[config.mk]
export PLATFORM = ihp-sg13g2
export DESIGN_NAME = serial_logic_unit
export DESIGN_NICKNAME = d
export VERILOG_FILES = /design/src/rtl/serial_logic_unit.sv
export SDC_FILE = /design/constraint.sdc
export NUM_CORES = 1
export LEC_CHECK = 0
export BUFFER_PORTS_ARGS = -buffer_cell sg13g2_buf_1
export CORE_MARGIN = 24
export CORE_UTILIZATION = 45
export DETAILED_ROUTE_END_ITERATION = 10
export GPL_ROUTABILITY_DRIVEN = 0
export GPL_TIMING_DRIVEN = 0
export PLACE_DENSITY_LB_ADDON = 0.1
export REMOVE_ABC_BUFFERS = 1
export SLEW_MARGIN = 40
export SYNTH_ARGS = -nofsm -noshare
export SYNTH_HDL_FRONTEND = slang
export SYNTH_SLANG_ARGS = --single-unit
[constraint.sdc]
create_clock -name clk -period 3.95 [get_ports clk]
set_input_delay 0.5925 -clock clk [delete_from_list [all_inputs] [get_ports clk]]
set_output_delay 0.5925 -clock clk [all_outputs]
set_load 0.01 [all_outputs]
[src/rtl/serial_logic_unit.sv]
// Chunk-serial bitwise logic unit: two WIDTH-bit operands, CHUNK bits per clock, LSB chunk first.
// Optional ripple-carry ADD on op 111 when SERIAL_LOGIC_UNIT_ADD_EN is defined (otherwise op 111 passes a).
module serial_logic_unit #(
  parameter int WIDTH = 16,
  parameter int CHUNK = 4
) (
  input  logic             clk,
  input  logic             rst,
  input  logic             start,
  input  logic [2:0]       op,
  input  logic [WIDTH-1:0] a,
  input  logic [WIDTH-1:0] b,
  output logic             busy,
  output logic             done,
  output logic [WIDTH-1:0] result,
  output logic             zero,
  output logic             carry,
  output logic [1:0]       dbg_state
);

  localparam int N  = (CHUNK > 0) ? WIDTH / CHUNK : 1;
  localparam int CW = (N > 1) ? $clog2(N) : 1;
  localparam logic [CW-1:0] LAST = CW'(N - 1);

  if (CHUNK < 1 || CHUNK > WIDTH || (WIDTH % ((CHUNK > 0) ? CHUNK : 1)) != 0) begin : g_bad_cfg
    $error("serial_logic_unit: WIDTH must be a multiple of CHUNK and 1 <= CHUNK <= WIDTH");
  end

  typedef enum logic [1:0] {
    S_IDLE = 2'd0,
    S_RUN  = 2'd1,
    S_DONE = 2'd2
  } state_t;

  localparam logic [2:0] OP_AND  = 3'b000;
  localparam logic [2:0] OP_OR   = 3'b001;
  localparam logic [2:0] OP_XOR  = 3'b010;
  localparam logic [2:0] OP_NAND = 3'b011;
  localparam logic [2:0] OP_NOR  = 3'b100;
  localparam logic [2:0] OP_XNOR = 3'b101;
  localparam logic [2:0] OP_NOT  = 3'b110;
  localparam logic [2:0] OP_ADD  = 3'b111;

  state_t           state_q, state_d;
  logic [CW-1:0]    count_q, count_d;
  logic [WIDTH-1:0] a_q, a_d, b_q, b_d;
  logic [2:0]       op_q, op_d;
  logic [WIDTH-1:0] work_q, work_d;
  logic [WIDTH-1:0] result_q, result_d;
  logic             zero_q, zero_d;
  logic             carry_q, carry_d;
  logic [CHUNK-1:0] a_c, b_c, chunk_res;
  logic             accept;
`ifdef SERIAL_LOGIC_UNIT_ADD_EN
  logic             carry_acc_q, carry_acc_d;
  logic [CHUNK:0]   sum;
`endif

  // Per-chunk datapath, always fed from the latched operands.
  always_comb begin
    a_c       = a_q[count_q*CHUNK +: CHUNK];
    b_c       = b_q[count_q*CHUNK +: CHUNK];
    chunk_res = '0;
`ifdef SERIAL_LOGIC_UNIT_ADD_EN
    sum = {1'b0, a_c} + {1'b0, b_c} + {{CHUNK{1'b0}}, carry_acc_q};
`endif
    case (op_q)
      OP_AND:  chunk_res = a_c & b_c;
      OP_OR:   chunk_res = a_c | b_c;
      OP_XOR:  chunk_res = a_c ^ b_c;
      OP_NAND: chunk_res = ~(a_c & b_c);
      OP_NOR:  chunk_res = ~(a_c | b_c);
      OP_XNOR: chunk_res = ~(a_c ^ b_c);
      OP_NOT:  chunk_res = ~a_c;
`ifdef SERIAL_LOGIC_UNIT_ADD_EN
      OP_ADD:  chunk_res = sum[CHUNK-1:0];
`else
      OP_ADD:  chunk_res = a_c;
`endif
      default: chunk_res = '0;
    endcase
  end

  always_comb begin
    state_d  = state_q;
    count_d  = count_q;
    a_d      = a_q;
    b_d      = b_q;
    op_d     = op_q;
    work_d   = work_q;
    result_d = result_q;
    zero_d   = zero_q;
    carry_d  = carry_q;
`ifdef SERIAL_LOGIC_UNIT_ADD_EN
    carry_acc_d = carry_acc_q;
`endif
    accept = 1'b0;

    case (state_q)
      S_IDLE: accept = start;
      S_RUN: begin
        work_d[count_q*CHUNK +: CHUNK] = chunk_res;
`ifdef SERIAL_LOGIC_UNIT_ADD_EN
        carry_acc_d = sum[CHUNK];
`endif
        if (count_q == LAST) begin
          // Publish the work register including the chunk finished this cycle.
          state_d  = S_DONE;
          result_d = work_d;
          zero_d   = (work_d == '0);
`ifdef SERIAL_LOGIC_UNIT_ADD_EN
          carry_d  = (op_q == OP_ADD) ? sum[CHUNK] : 1'b0;
`else
          carry_d  = 1'b0;
`endif
        end else begin
          count_d = count_q + 1'b1;
        end
      end
      S_DONE: begin
        accept  = start;
        state_d = S_IDLE;
      end
      default: state_d = S_IDLE;
    endcase

    if (accept) begin
      state_d = S_RUN;
      count_d = '0;
      a_d     = a;
      b_d     = b;
      op_d    = op;
`ifdef SERIAL_LOGIC_UNIT_ADD_EN
      carry_acc_d = 1'b0;
`endif
    end
  end

  always_ff @(posedge clk or posedge rst) begin
    if (rst) begin
      state_q  <= S_IDLE;
      count_q  <= '0;
      a_q      <= '0;
      b_q      <= '0;
      op_q     <= '0;
      work_q   <= '0;
      result_q <= '0;
      zero_q   <= 1'b0;
      carry_q  <= 1'b0;
`ifdef SERIAL_LOGIC_UNIT_ADD_EN
      carry_acc_q <= 1'b0;
`endif
    end else begin
      state_q  <= state_d;
      count_q  <= count_d;
      a_q      <= a_d;
      b_q      <= b_d;
      op_q     <= op_d;
      work_q   <= work_d;
      result_q <= result_d;
      zero_q   <= zero_d;
      carry_q  <= carry_d;
`ifdef SERIAL_LOGIC_UNIT_ADD_EN
      carry_acc_q <= carry_acc_d;
`endif
    end
  end

  assign busy      = (state_q == S_RUN);
  assign done      = (state_q == S_DONE);
  assign result    = result_q;
  assign zero      = zero_q;
  assign carry     = carry_q;
  assign dbg_state = state_q;

endmodule

# Word level (Yosys, flattened, before mapping)
# Index checks and enable logic that the tools add are counted.
# totals
ram_bits	0
mem_bits_ro	0
in_bits	38
n_memories	0
out_inout_bits	22
reg_bits	72
latch_bits	0
# classes
n_reduce_logical	8
shift	4
n_addsub	2
mul	0
div	0
n_lt_le_gt_ge	0
muxes	9
bitwise	7
n_eq_ne	13
# ops
cell	count
4-bit negator with 34-bit output	1
4-bit by 34-bit variable shift with 16-bit output, first input constant	1
4-bit by 34-bit variable part select with 16-bit output	1
4-bit one-hot mux with 8 select lines	1
16-bit by 5-bit variable part select with 4-bit output	2
16-bit bitwise mux	1
16-bit logical NOT	1
4-bit inverter	4
3-bit == test, second input constant	4
2-bit two-way mux	5
3-bit by 2-bit == test with 1-bit output, second input constant	2
2-bit AND reduction	3
4-bit bitwise AND	1
2-bit == test, second input constant	2
2-bit != test, second input constant	2
4-bit OR	1
2-bit one-hot mux with 2 select lines	1
4-bit XOR	1
3-bit by 1-bit == test with 1-bit output, second input constant	1
3-bit logical NOT	1
3-bit by 1-bit != test with 1-bit output, second input constant	1
2-bit by 1-bit adder with 2-bit output, second input constant	1
2-bit by 1-bit == test with 1-bit output, second input constant	1
2-bit logical NOT	1
3 further kinds	3

# Longest topological paths before layout
# Gate-level depths: netlist of the first run.
# depth
ltp_word	7
depth_mapped	10
depth_no_buf	8

# Worst setup path after synthesis of the first run
# OpenSTA, ideal clock, no wires.
# synth_timing
kind	register to register
startpoint	register count_q[0]
endpoint	register zero_q, in the netlist zero
slack_ns	2.447
arrival_ns	1.381
required_ns	3.828
stages_incl_launch_ff	11
setup_time_ns	0.122
cell_sequence	dfrbpq_1 -> buf_16 -> mux4_1 -> and2_1 -> a221oi_1 -> and4_1 -> buf_8 -> nor2_2 -> a221oi_1 -> a21o_1 -> o21ai_1
# synth_between
elab_chain_cells	7
# synth_lines
element	line	text
start: declaration	45	logic [CW-1:0] count_q, count_d;
start signal: assignment	155	count_q <= count_d;
16-bit by 5-bit variable part select with 4-bit output, on equally long branches	61, 62	
4-bit XOR, or another cell as far along	70, 73	
4-bit inverter, on equally long branches	73, 71, 72	
4-bit one-hot mux with 8 select lines	67	case (op_q)
4-bit by 34-bit variable part select with 16-bit output	102	work_d[count_q*CHUNK +: CHUNK] = chunk_res;
16-bit bitwise mux	102	
16-bit logical NOT	110	zero_d = (work_d == '0);
end signal: assignment	161	zero_q <= zero_d;
end: declaration	50	logic zero_q, zero_d;
# Parallel ways exist; a longest one is shown, timed or not.
# A chain may end at the register's enable or synchronous reset.

# Worst setup path in the final report of the first run
# Ends and elaborated chain as after synthesis.

==> impl_metrics.py, run 1 <==
metrics = {
    "global_routing": {
        "grtUsageTotal_pct": 5.83,
        "antenna_found_initial": 0,
        "grt_max_degree": 17,
        "grt_pass1_vias": 2710,
        "grt_overflow": 0,
        "grt_pass1_wl_um": 18100,
    },
    "timing": {
        "drv_fanout": 1,
        "maxClockFrequency_ghz": 0.474,
        "rsz0062_at_grt": "no",
        "finalSetupTns_ns": 0,
        "slew_violations": 0,
        "fin_crit_sh_pct": 53.4,
        "fin_ws_ns": 1.84,
        "slew_headroom_pct": 80.6,
        "tightest_slew_ns": 0.486,
        "hold_viol": 0,
        "finClkSkew_ns": 0.00539,
        "period_needed_ns": 2.11,
        "setup-violations-final": 0,
    },
    "final_layout": {
        "fill_cells": 748,
        "layout.nets": 434,
        "finalInstanceArea_um2": 7220,
        "num_antenna_cells": 0,
        "area_delta_synth_final_pct": 14.2,
        "utilization_pct": 53.9,
        "drive_gt1_share_pct": 4.46,
    },
    "clock_network": {
        "numCtsBuffers": 17,
        "cts.sinks": 70,
        "cts_tree": "built",
        "cts_resized": 0,
        "htreeDepth": 4,
        "post-cts-setup-buffers": 0,
        "cts_buffer_depth": 2,
        "clock_latency_ns": 0.34,
        "clk_pin_slew_ns": 0.03,
        "cts-root-buf": "buf_4",
        "postCtsHoldBufs": 0,
    },
    "die": {
        "die_h_um": 167,
        "start_util_pct": 47.2,
        "core-area_um2": 13400,
        "dieArea_um2": 27700,
        "nWellTaps": 0,
        "die_w_um": 167,
        "pin_count": 60,
        "core.rowCount": 30,
    },
    "drt": {
        "vias": 2483,
        "drtIter0Drc": 113,
        "antenna_left": 0,
        "drc": 0,
        "drt_wl_total_um": 11200,
        "wire_per_inst_um": 27.6,
        "vias_per_cell": 6.15,
        "dr.pass1.iters": 4,
    },
    "logic_synthesis": {
        "synth_area_um2": 6320,
        "synth_area_leader_cell": "dfrbpq_1",
        "ys_top_cells_by_count": "dfrbpq_1 (70), mux2_1 (57), nor2_1 (28), a21oi_1 (19), o21ai_1 (18)",
        "yosysUniqueCellTypes": 30,
        "yosysMostFrequentCell": "dfrbpq_1",
        "synth_area_leaders": "dfrbpq_1 (54%), mux2_1 (16%), mux4_1 (4.8%)",
        "synth_ff_type": "dfrbpq_1",
        "synth_cells": 305,
        "synth_warnings": 1,
        "yosysSeqAreaShare_pct": 54.2,
        "synth_top_area_share_pct": 54.2,
        "synth.avg_cell_area_um2": 20.7,
        "ys_ff_latch": 70,
    },
    "place": {
        "dp_hpwl_um": 8720,
        "portBuffers": 58,
        "post-place-ws_ns": 1.87,
        "dpl-instance-area_um2": 6780,
    },
    "critical_path": {
        "setup.worst_path.class": "reg -> reg",
        "cp_data_arrival_time_ns": 2.33,
        "end_kind": "register",
        "startpoint_type": "register",
        "required_ns": 4.17,
        "cp_max_fo": 8,
    },
    "job": {
        "max_cap_violations": 0,
    },
    "status": {
        "violations": "fanout limit",
        "outcome": "complete, but fails checks",
    },
    "min_path": {
        "hp-class": "reg -> reg",
    },
    "power": {
        "power_density_nw_per_um2": 446,
        "ir_drop_v": 0.00404,
        "power.leakage_nw": 424,
    },
}
## power by group
part,internal (W),switching [W]
combinational,0.000573,0.000567
clock,0.000312,0.000197
sequential,0.00144,0.000138
total,0.00232,0.000902
## routing by layer
| metal | part of all wire (%) | wire length, um | track usage [%] |
|---|---|---|---|
| Metal2 | 52 | 5780 | 13.9 |
| Metal3 | 47 | 5240 | 9.84 |
| Metal4 | 1.2 | 134 | 0 |
| Metal5 | 0 | 0 | 0 |
## stage by stage
step | total power (W) | cells | hold slack, ns
final | 0.00322 | 404 | 0.277
after global routing | 0.00345 | 404 | 0.298
after CTS | 0.00326 | 404 | 0.283
after detailed placement | 0.00274 | 377 | 0.274
after global placement | 0.00271 | 345 | 0.270
after floorplan | 0.00243 | 287 | 0.276
## placed cells by master, fill, tap and decap left out, types with 2 or more instances in the layout
cell	count
or2_1	3
nor3_1	9
mux2_1	57
nor2_1	28
dfrbpq_1	70
and4_1	2
a22oi_1	2
buf_8	16
mux4_1	8
nand3_1	5
o21ai_1	18
or3_1	7
nor2b_1	7
inv_1	22
nand2_1	14
buf_1	90
a21o_1	7
a21oi_1	19
and2_1	7
nand2b_1	3
a221oi_1	3
## registers in the layout, indices dropped and copies added, names as in the netlist
| signal | count |
|---|---|
| a_q | 16 |
| b_q | 16 |
| count_q | 2 |
| dbg_state | 2 |
| op_q | 3 |
| result | 16 |
| work_q | 14 |
| zero | 1 |
## cell families (layout without fill, tap and decap cells)
logic type	after synthesis	after routing	share of synthesized area, %
xor+xnor	1	1	0.230
flops	70	70	54.2
other cells	1	1	0.115
compound gates	49	49	7.75
simple gates	89	89	12.3
buf+inv	30	129	4.19
mux	65	65	21.2
## worst paths after layout
path,from,end,slack [ns],cells after the start
worst max register to register,count_q[0],zero,1.84,11
worst min-delay path,result[8],result[8],0.28,2
worst min register to register,result[8],result[8],0.28,2
max in group asynchronous,rst,a_q[6],2.73,5
worst max-delay path,count_q[0],zero,1.84,11
min in group asynchronous,rst,result[12],0.66,3
## worst max-delay path, cell delays in order, from the launching register on
cell and delay, ns:
dfrbpq_1 0.17, buf_1 0.13, buf_1 0.23, buf_1 0.28, mux4_1 0.32, nand2_1 0.06, mux2_1 0.16, nor4_1 0.15
a21oi_1 0.15, a221oi_1 0.18, a21o_1 0.11, o21ai_1 0.05
## layout make-up
class	count	area, um2	area share, %
multi-input combinational	204	2620	36.3
sequential	70	3430	47.5
inverter	12	65.3	0.904
tie	1	7.26	0.100
timing repair buffer	90	653	9.04
clock inverter	10	54.4	0.754
clock buffer	17	392	5.43
(Power assumes the default switching activity.)
==> run 2: changes to the inputs <==
Clock period 3.95 ns to 1.85 ns, I/O delays scaled along.
==> run 2 against run 1 <==
  * The run still ends with fanout limit unresolved
  * Via count rose by 1.9%
  * Cell count up 1.7%
  * Wire length rose by 1.2%
  * Critical path type unchanged
  * Die area unchanged
  * Clock power is 110% higher
  * Non-clock buffer count grew 7
  * Final area is 1.7% higher
  * Critical endpoint unchanged
  * Combinational power increased by 130%
  * Maximum frequency grew 24%
==> impl_metrics.py, run 2 (synthesis results as in run 1) <==
metrics = {
    "timing": {
        "tightest_slew_ns": 0.472,
        "drv_fanout": 1,
        "fin_crit_sh_pct": 92.0,
        "maxClockFrequency_ghz": 0.588,
        "finClkSkew_ns": 0.00597,
        "period_needed_ns": 1.70,
        "holdWs_ns": 0.125,
        "fin_ws_ns": 0.149,
        "rsz0062_at_grt": "no",
        "slew_violations": 0,
        "slew_headroom_pct": 81.2,
        "setup-violations-final": 0,
        "hold_viol": 0,
    },
    "die": {
        "dieArea_um2": 27700,
        "core.rowCount": 30,
        "die_w_um": 167,
        "nWellTaps": 0,
        "pin_count": 60,
        "die_h_um": 167,
        "start_util_pct": 47.2,
        "core-area_um2": 13400,
    },
    "clock_network": {
        "cts_buffer_depth": 2,
        "clk_pin_slew_ns": 0.03,
        "cts-root-buf": "buf_4",
        "numCtsBuffers": 17,
        "cts.sinks": 70,
        "htreeDepth": 4,
        "clock_latency_ns": 0.34,
        "cts_tree": "built",
    },
    "critical_path": {
        "r2r_start": "count_q[1]",
        "startpoint_type": "register",
        "regToRegSetupSlack_ns": 0.15,
        "cp_common_cell": "buf_1",
        "required_ns": 2.07,
        "crit_chain": "buf_1 > buf_4 > mux4_1 > buf_1 > nor2b_1 > a22oi_1 > and4_2 > nor2_2 > a221oi_1 > a21o_1 > o21ai_1",
        "worstReg2RegEnd": "zero",
        "end_kind": "register",
        "slowest_stage": "and4_2",
        "r2r_cells": 11,
        "startpoint": "count_q[1]",
        "setup.worst_path.class": "reg -> reg",
        "cp_max_fo": 8,
        "crit_path_max_incr_delay_ns": 0.26,
        "cp_data_arrival_time_ns": 1.92,
    },
    "global_routing": {
        "grt_pass1_vias": 2718,
        "grt_pass1_wl_um": 18200,
        "grtUsageTotal_pct": 5.85,
        "antenna_found_initial": 0,
        "grt_max_degree": 17,
        "grt_overflow": 0,
    },
    "drt": {
        "antenna_left": 0,
        "dr.pass1.iters": 4,
        "drc": 0,
        "wl_metal3_um": 5290,
        "drt_wl_total_um": 11300,
        "vias": 2530,
        "wl_metal4_um": 155,
        "drtIter0Drc": 109,
        "vias_per_cell": 6.16,
        "metal2_length_um": 5840,
        "wire_per_inst_um": 27.5,
    },
    "final_layout": {
        "drive_gt1_share_pct": 6.81,
        "layout_commonest_cell": "buf_1",
        "layout.nets": 441,
        "final_cell_mix": "buf_1 (92), dfrbpq_1 (70), mux2_1 (57), nor2_1 (28), inv_1 (22)",
        "utilization_pct": 54.9,
        "num_antenna_cells": 0,
        "seq_area_um2": 3430,
        "area_delta_synth_final_pct": 16.2,
        "fill_cells": 735,
        "multiInputGateArea_um2": 2650,
    },
    "power": {
        "power_frac_seq_pct": 47.9,
        "combinationalPowerShare_pct": 36.7,
        "p_int_w": 0.00507,
        "p_clk_share_pct": 15.4,
        "swShare_pct": 28.1,
        "ir_drop_v": 0.00983,
        "power_density_nw_per_um2": 960,
        "p_sw_w": 0.00198,
        "power.leakage_nw": 419,
    },
    "place": {
        "dp_hpwl_um": 8720,
        "post-place-ws_ns": -0.228,
        "portBuffers": 58,
    },
    "min_path": {
        "hp-start": "a[4]",
        "hold-path-cell-count": 2,
        "min_to": "a_q[4]",
        "hp-class": "in -> reg",
    },
    "job": {
        "max_cap_violations": 0,
    },
    "status": {
        "outcome": "complete, but fails checks",
        "violations": "fanout limit",
    },
}
==> run 2: metrics by stage <==
stage	TNS, ns	instance area [um2]	total power, W	cells
finish	0	7350	0.00705	411
global route	0	7350	0.00755	411
CTS	0	7240	0.00698	404
detailed placement	-0.438	6780	0.00585	377
global placement	-25.30	6540	0.00579	345
floorplan	-0.0253	6120	0.00519	287
==> run 2: worst max-delay path: cells and delay by family (launching register included) <==
family | cells | cell delay [ns]
and+or+nand+nor | 3 | 0.39
buffers and inverters | 3 | 0.45
muxes | 1 | 0.19
DFF | 1 | 0.17
AOI/OAI and AO/OA | 4 | 0.37
==> run 2: how the worst max path moves through the flow <==
stage / to / slack, ns / depth (start not counted)
2_1_floorplan: zero / -0.03 / 8
3_3_place_gp: zero / -0.35 / 8
3_5_place_dp: zero / -0.23 / 11
4_1_cts: zero / 0.004 / 10
5_1_grt: zero / 0.008 / 10
6_report: zero / 0.15 / 11
==> run 2: layer usage <==
layer   track usage, %  vias to the layer above  share of wire (%)
Metal2            14.0                     1149                 52
Metal3            9.86                       32                 47
Metal4               0                        0                1.4
Metal1               -                     1349                  -
Metal5               0                        -                  0
==> run 2: power groups by stage <==
stage	logic, W	clock network, W	registers [W]
final	0.00259	0.00109	0.00338
after detailed placement	0.00245	0	0.00339
after CTS	0.00250	0.00111	0.00337
after floorplan	0.00175	0	0.00344
after global routing	0.00291	0.00118	0.00346
after global placement	0.00224	0	0.00355
==> run 2: repair_timing <==
item | CTS | global route
setup endpoints to repair | 10 | 1
resized for setup | 7 | 9
hold buffers | 0 | 0
setup buffers | 0 | 8
pin swaps | 0 | 2
==> run 2: layout make-up <==
class	instances	area share, %
clock buffers	17	5.33
clock inverters	10	0.741
inverters	12	0.889
multi-input cells	204	36.0
flip-flops and latches	70	46.7
tie cells	1	0.0988
repair buffers	97	10.2
==> run 3: changes to the inputs <==
Settings changed: PLACE_DENSITY set to 0.74, PLACE_DENSITY_LB_ADDON 0.1 to not set.
==> run 3 against run 2 <==
  * The flow still finishes with violations (fanout limit)
  * Via count is 0.63% higher
  * Die area stayed put
  * Total power is 2.0% higher
  * Wire length is 1.2% lower
  * Final area is 0.96% higher
  * Utilization is 0.53 points higher
  * Sequential power hardly changed
  * Register-to-register slack hardly changed
  * Non-clock buffer count is 10 higher
  * Critical path type unchanged
  * Highest routed layer is now Metal5
==> impl_metrics.py, run 3 (synthesis results as in run 1) <==
metrics = {
    "critical_path": {
        "end_kind": "register",
        "setup.worst_path.class": "reg -> reg",
        "startpoint_type": "register",
        "required_ns": 2.06,
        "cp_data_arrival_time_ns": 1.92,
        "cp_max_fo": 8,
    },
    "global_routing": {
        "use_metal2_pct": 13.8,
        "metal4_usage_pct": 0.271,
        "grt_max_degree": 17,
        "grt_pass1_wl_um": 17700,
        "top_usage_layer": "Metal2",
        "grtUsagemetal3_pct": 8.93,
        "grt_pass1_vias": 2653,
        "grt_overflow": 0,
        "grtUsageTotal_pct": 5.61,
        "antenna_found_initial": 0,
    },
    "place": {
        "dp_hpwl_um": 8670,
        "portBuffers": 58,
        "post-place-ws_ns": -0.226,
    },
    "drt": {
        "drc": 0,
        "antenna_left": 0,
        "dr.pass1.iters": 4,
        "wl_metal3_um": 4960,
        "vias": 2546,
        "drtIter0Drc": 129,
        "metal2_length_um": 5850,
        "wl_metal4_um": 312,
        "wire_per_inst_um": 26.5,
        "vias_per_cell": 6.05,
        "drt_wl_total_um": 11100,
    },
    "clock_network": {
        "htreeDepth": 4,
        "clk_pin_slew_ns": 0.03,
        "numCtsBuffers": 17,
        "cts-root-buf": "buf_4",
        "postCtsHoldBufs": 0,
        "clock_latency_ns": 0.33,
        "cts_buffer_depth": 2,
        "cts_tree": "built",
        "cts.sinks": 70,
    },
    "job": {
        "max_cap_violations": 0,
    },
    "die": {
        "nWellTaps": 0,
        "die_h_um": 167,
        "die_w_um": 167,
        "core-area_um2": 13400,
        "dieArea_um2": 27700,
        "start_util_pct": 47.2,
        "pin_count": 60,
        "core.rowCount": 30,
    },
    "final_layout": {
        "drive_gt1_share_pct": 6.41,
        "layout.nets": 451,
        "num_antenna_cells": 0,
        "final_cell_mix": "buf_1 (103), dfrbpq_1 (70), mux2_1 (57), nor2_1 (28), inv_1 (22)",
        "utilization_pct": 55.4,
        "area_delta_synth_final_pct": 17.3,
        "fill_cells": 722,
        "layout_commonest_cell": "buf_1",
    },
    "timing": {
        "slew_headroom_pct": 81.7,
        "drv_fanout": 1,
        "rsz0062_at_grt": "no",
        "finClkSkew_ns": 0.00259,
        "slew_violations": 0,
        "fin_crit_sh_pct": 92.4,
        "setup-violations-final": 0,
        "period_needed_ns": 1.71,
        "fin_ws_ns": 0.141,
        "hold_viol": 0,
        "tightest_slew_ns": 0.458,
        "maxClockFrequency_ghz": 0.585,
    },
    "power": {
        "power.leakage_nw": 417,
        "ir_drop_v": 0.0298,
        "power_density_nw_per_um2": 970,
    },
    "min_path": {
        "hp-class": "in -> reg",
    },
    "status": {
        "outcome": "complete, but fails checks",
        "violations": "fanout limit",
    },
}
==> run 3: changes by cell type in the layout (fill, tap and decap cells not counted) <==
cell,change
buf_1,+11
buf_2,-1
==> run 3: final timing paths <==
check | startpoint | end | slack (ns) | cells after the start
worst max-delay path | count_q[1] | zero | 0.14 | 10
worst min register to register | result[9] | result[9] | 0.28 | 2
worst max register to register | count_q[1] | zero | 0.14 | 10
min in group asynchronous | rst | op_q[2] | 0.30 | 3
max in group asynchronous | rst | b_q[9] | 0.99 | 5
worst min-delay path | b[9] | b_q[9] | 0.13 | 2
==> run 3: stage by stage <==
stage / std cells / total power [W] / cell area (um2) / setup TNS (ns) / hold slack [ns]
floorplan: 287 / 0.00519 / 6120 / -0.0253 / 0.276
global placement: 345 / 0.00574 / 6540 / -21.59 / 0.271
detailed placement: 379 / 0.00583 / 6790 / -0.285 / 0.275
CTS: 406 / 0.00697 / 7270 / 0 / 0.117
global route: 421 / 0.00766 / 7420 / 0 / 0.106
finish: 421 / 0.00720 / 7420 / 0 / 0.135
==> run 3: what timing repair did <==
action                     CTS  global route
gates resized for setup      8             5
setup buffers                0            16
pin swaps                    0             2
setup endpoints to repair   10             1
==> run 3: power by group <==
part	total (W)	switching [W]	internal (W)
clock network	0.00108	0.000413	0.000667
registers	0.00337	0.000305	0.00307
logic	0.00274	0.00129	0.00145
==> run 3: final cells by class <==
type                    count  area [um2]  area share [%]
repair buffers            107         824            11.1
flip-flops and latches     70        3430            46.2
tie cells                   1        7.26          0.0978
clock inverters            10        54.4           0.734
inverters                  12        65.3           0.881
multi-input cells         204        2650            35.7
clock buffers              17         392            5.28
==> run 3: worst max-delay path, cell delays in order, from the launching register on <==
cell	delay, ns
dfrbpq_1	0.17
buf_1	0.11
buf_1	0.22
mux4_1	0.25
and2_1	0.11
a221oi_1	0.14
and4_2	0.23
nor2_2	0.07
a221oi_1	0.13
a21o_1	0.11
o21ai_1	0.05
==> run 3: per-layer routing <==
| metal | vias to the layer above | part of all wire, % |
|---|---|---|
| Metal1 | 1370 | - |
| Metal2 | 1125 | 52 |
| Metal3 | 49 | 45 |
| Metal4 | 2 | 2.8 |
| Metal5 | - | 0.19 |
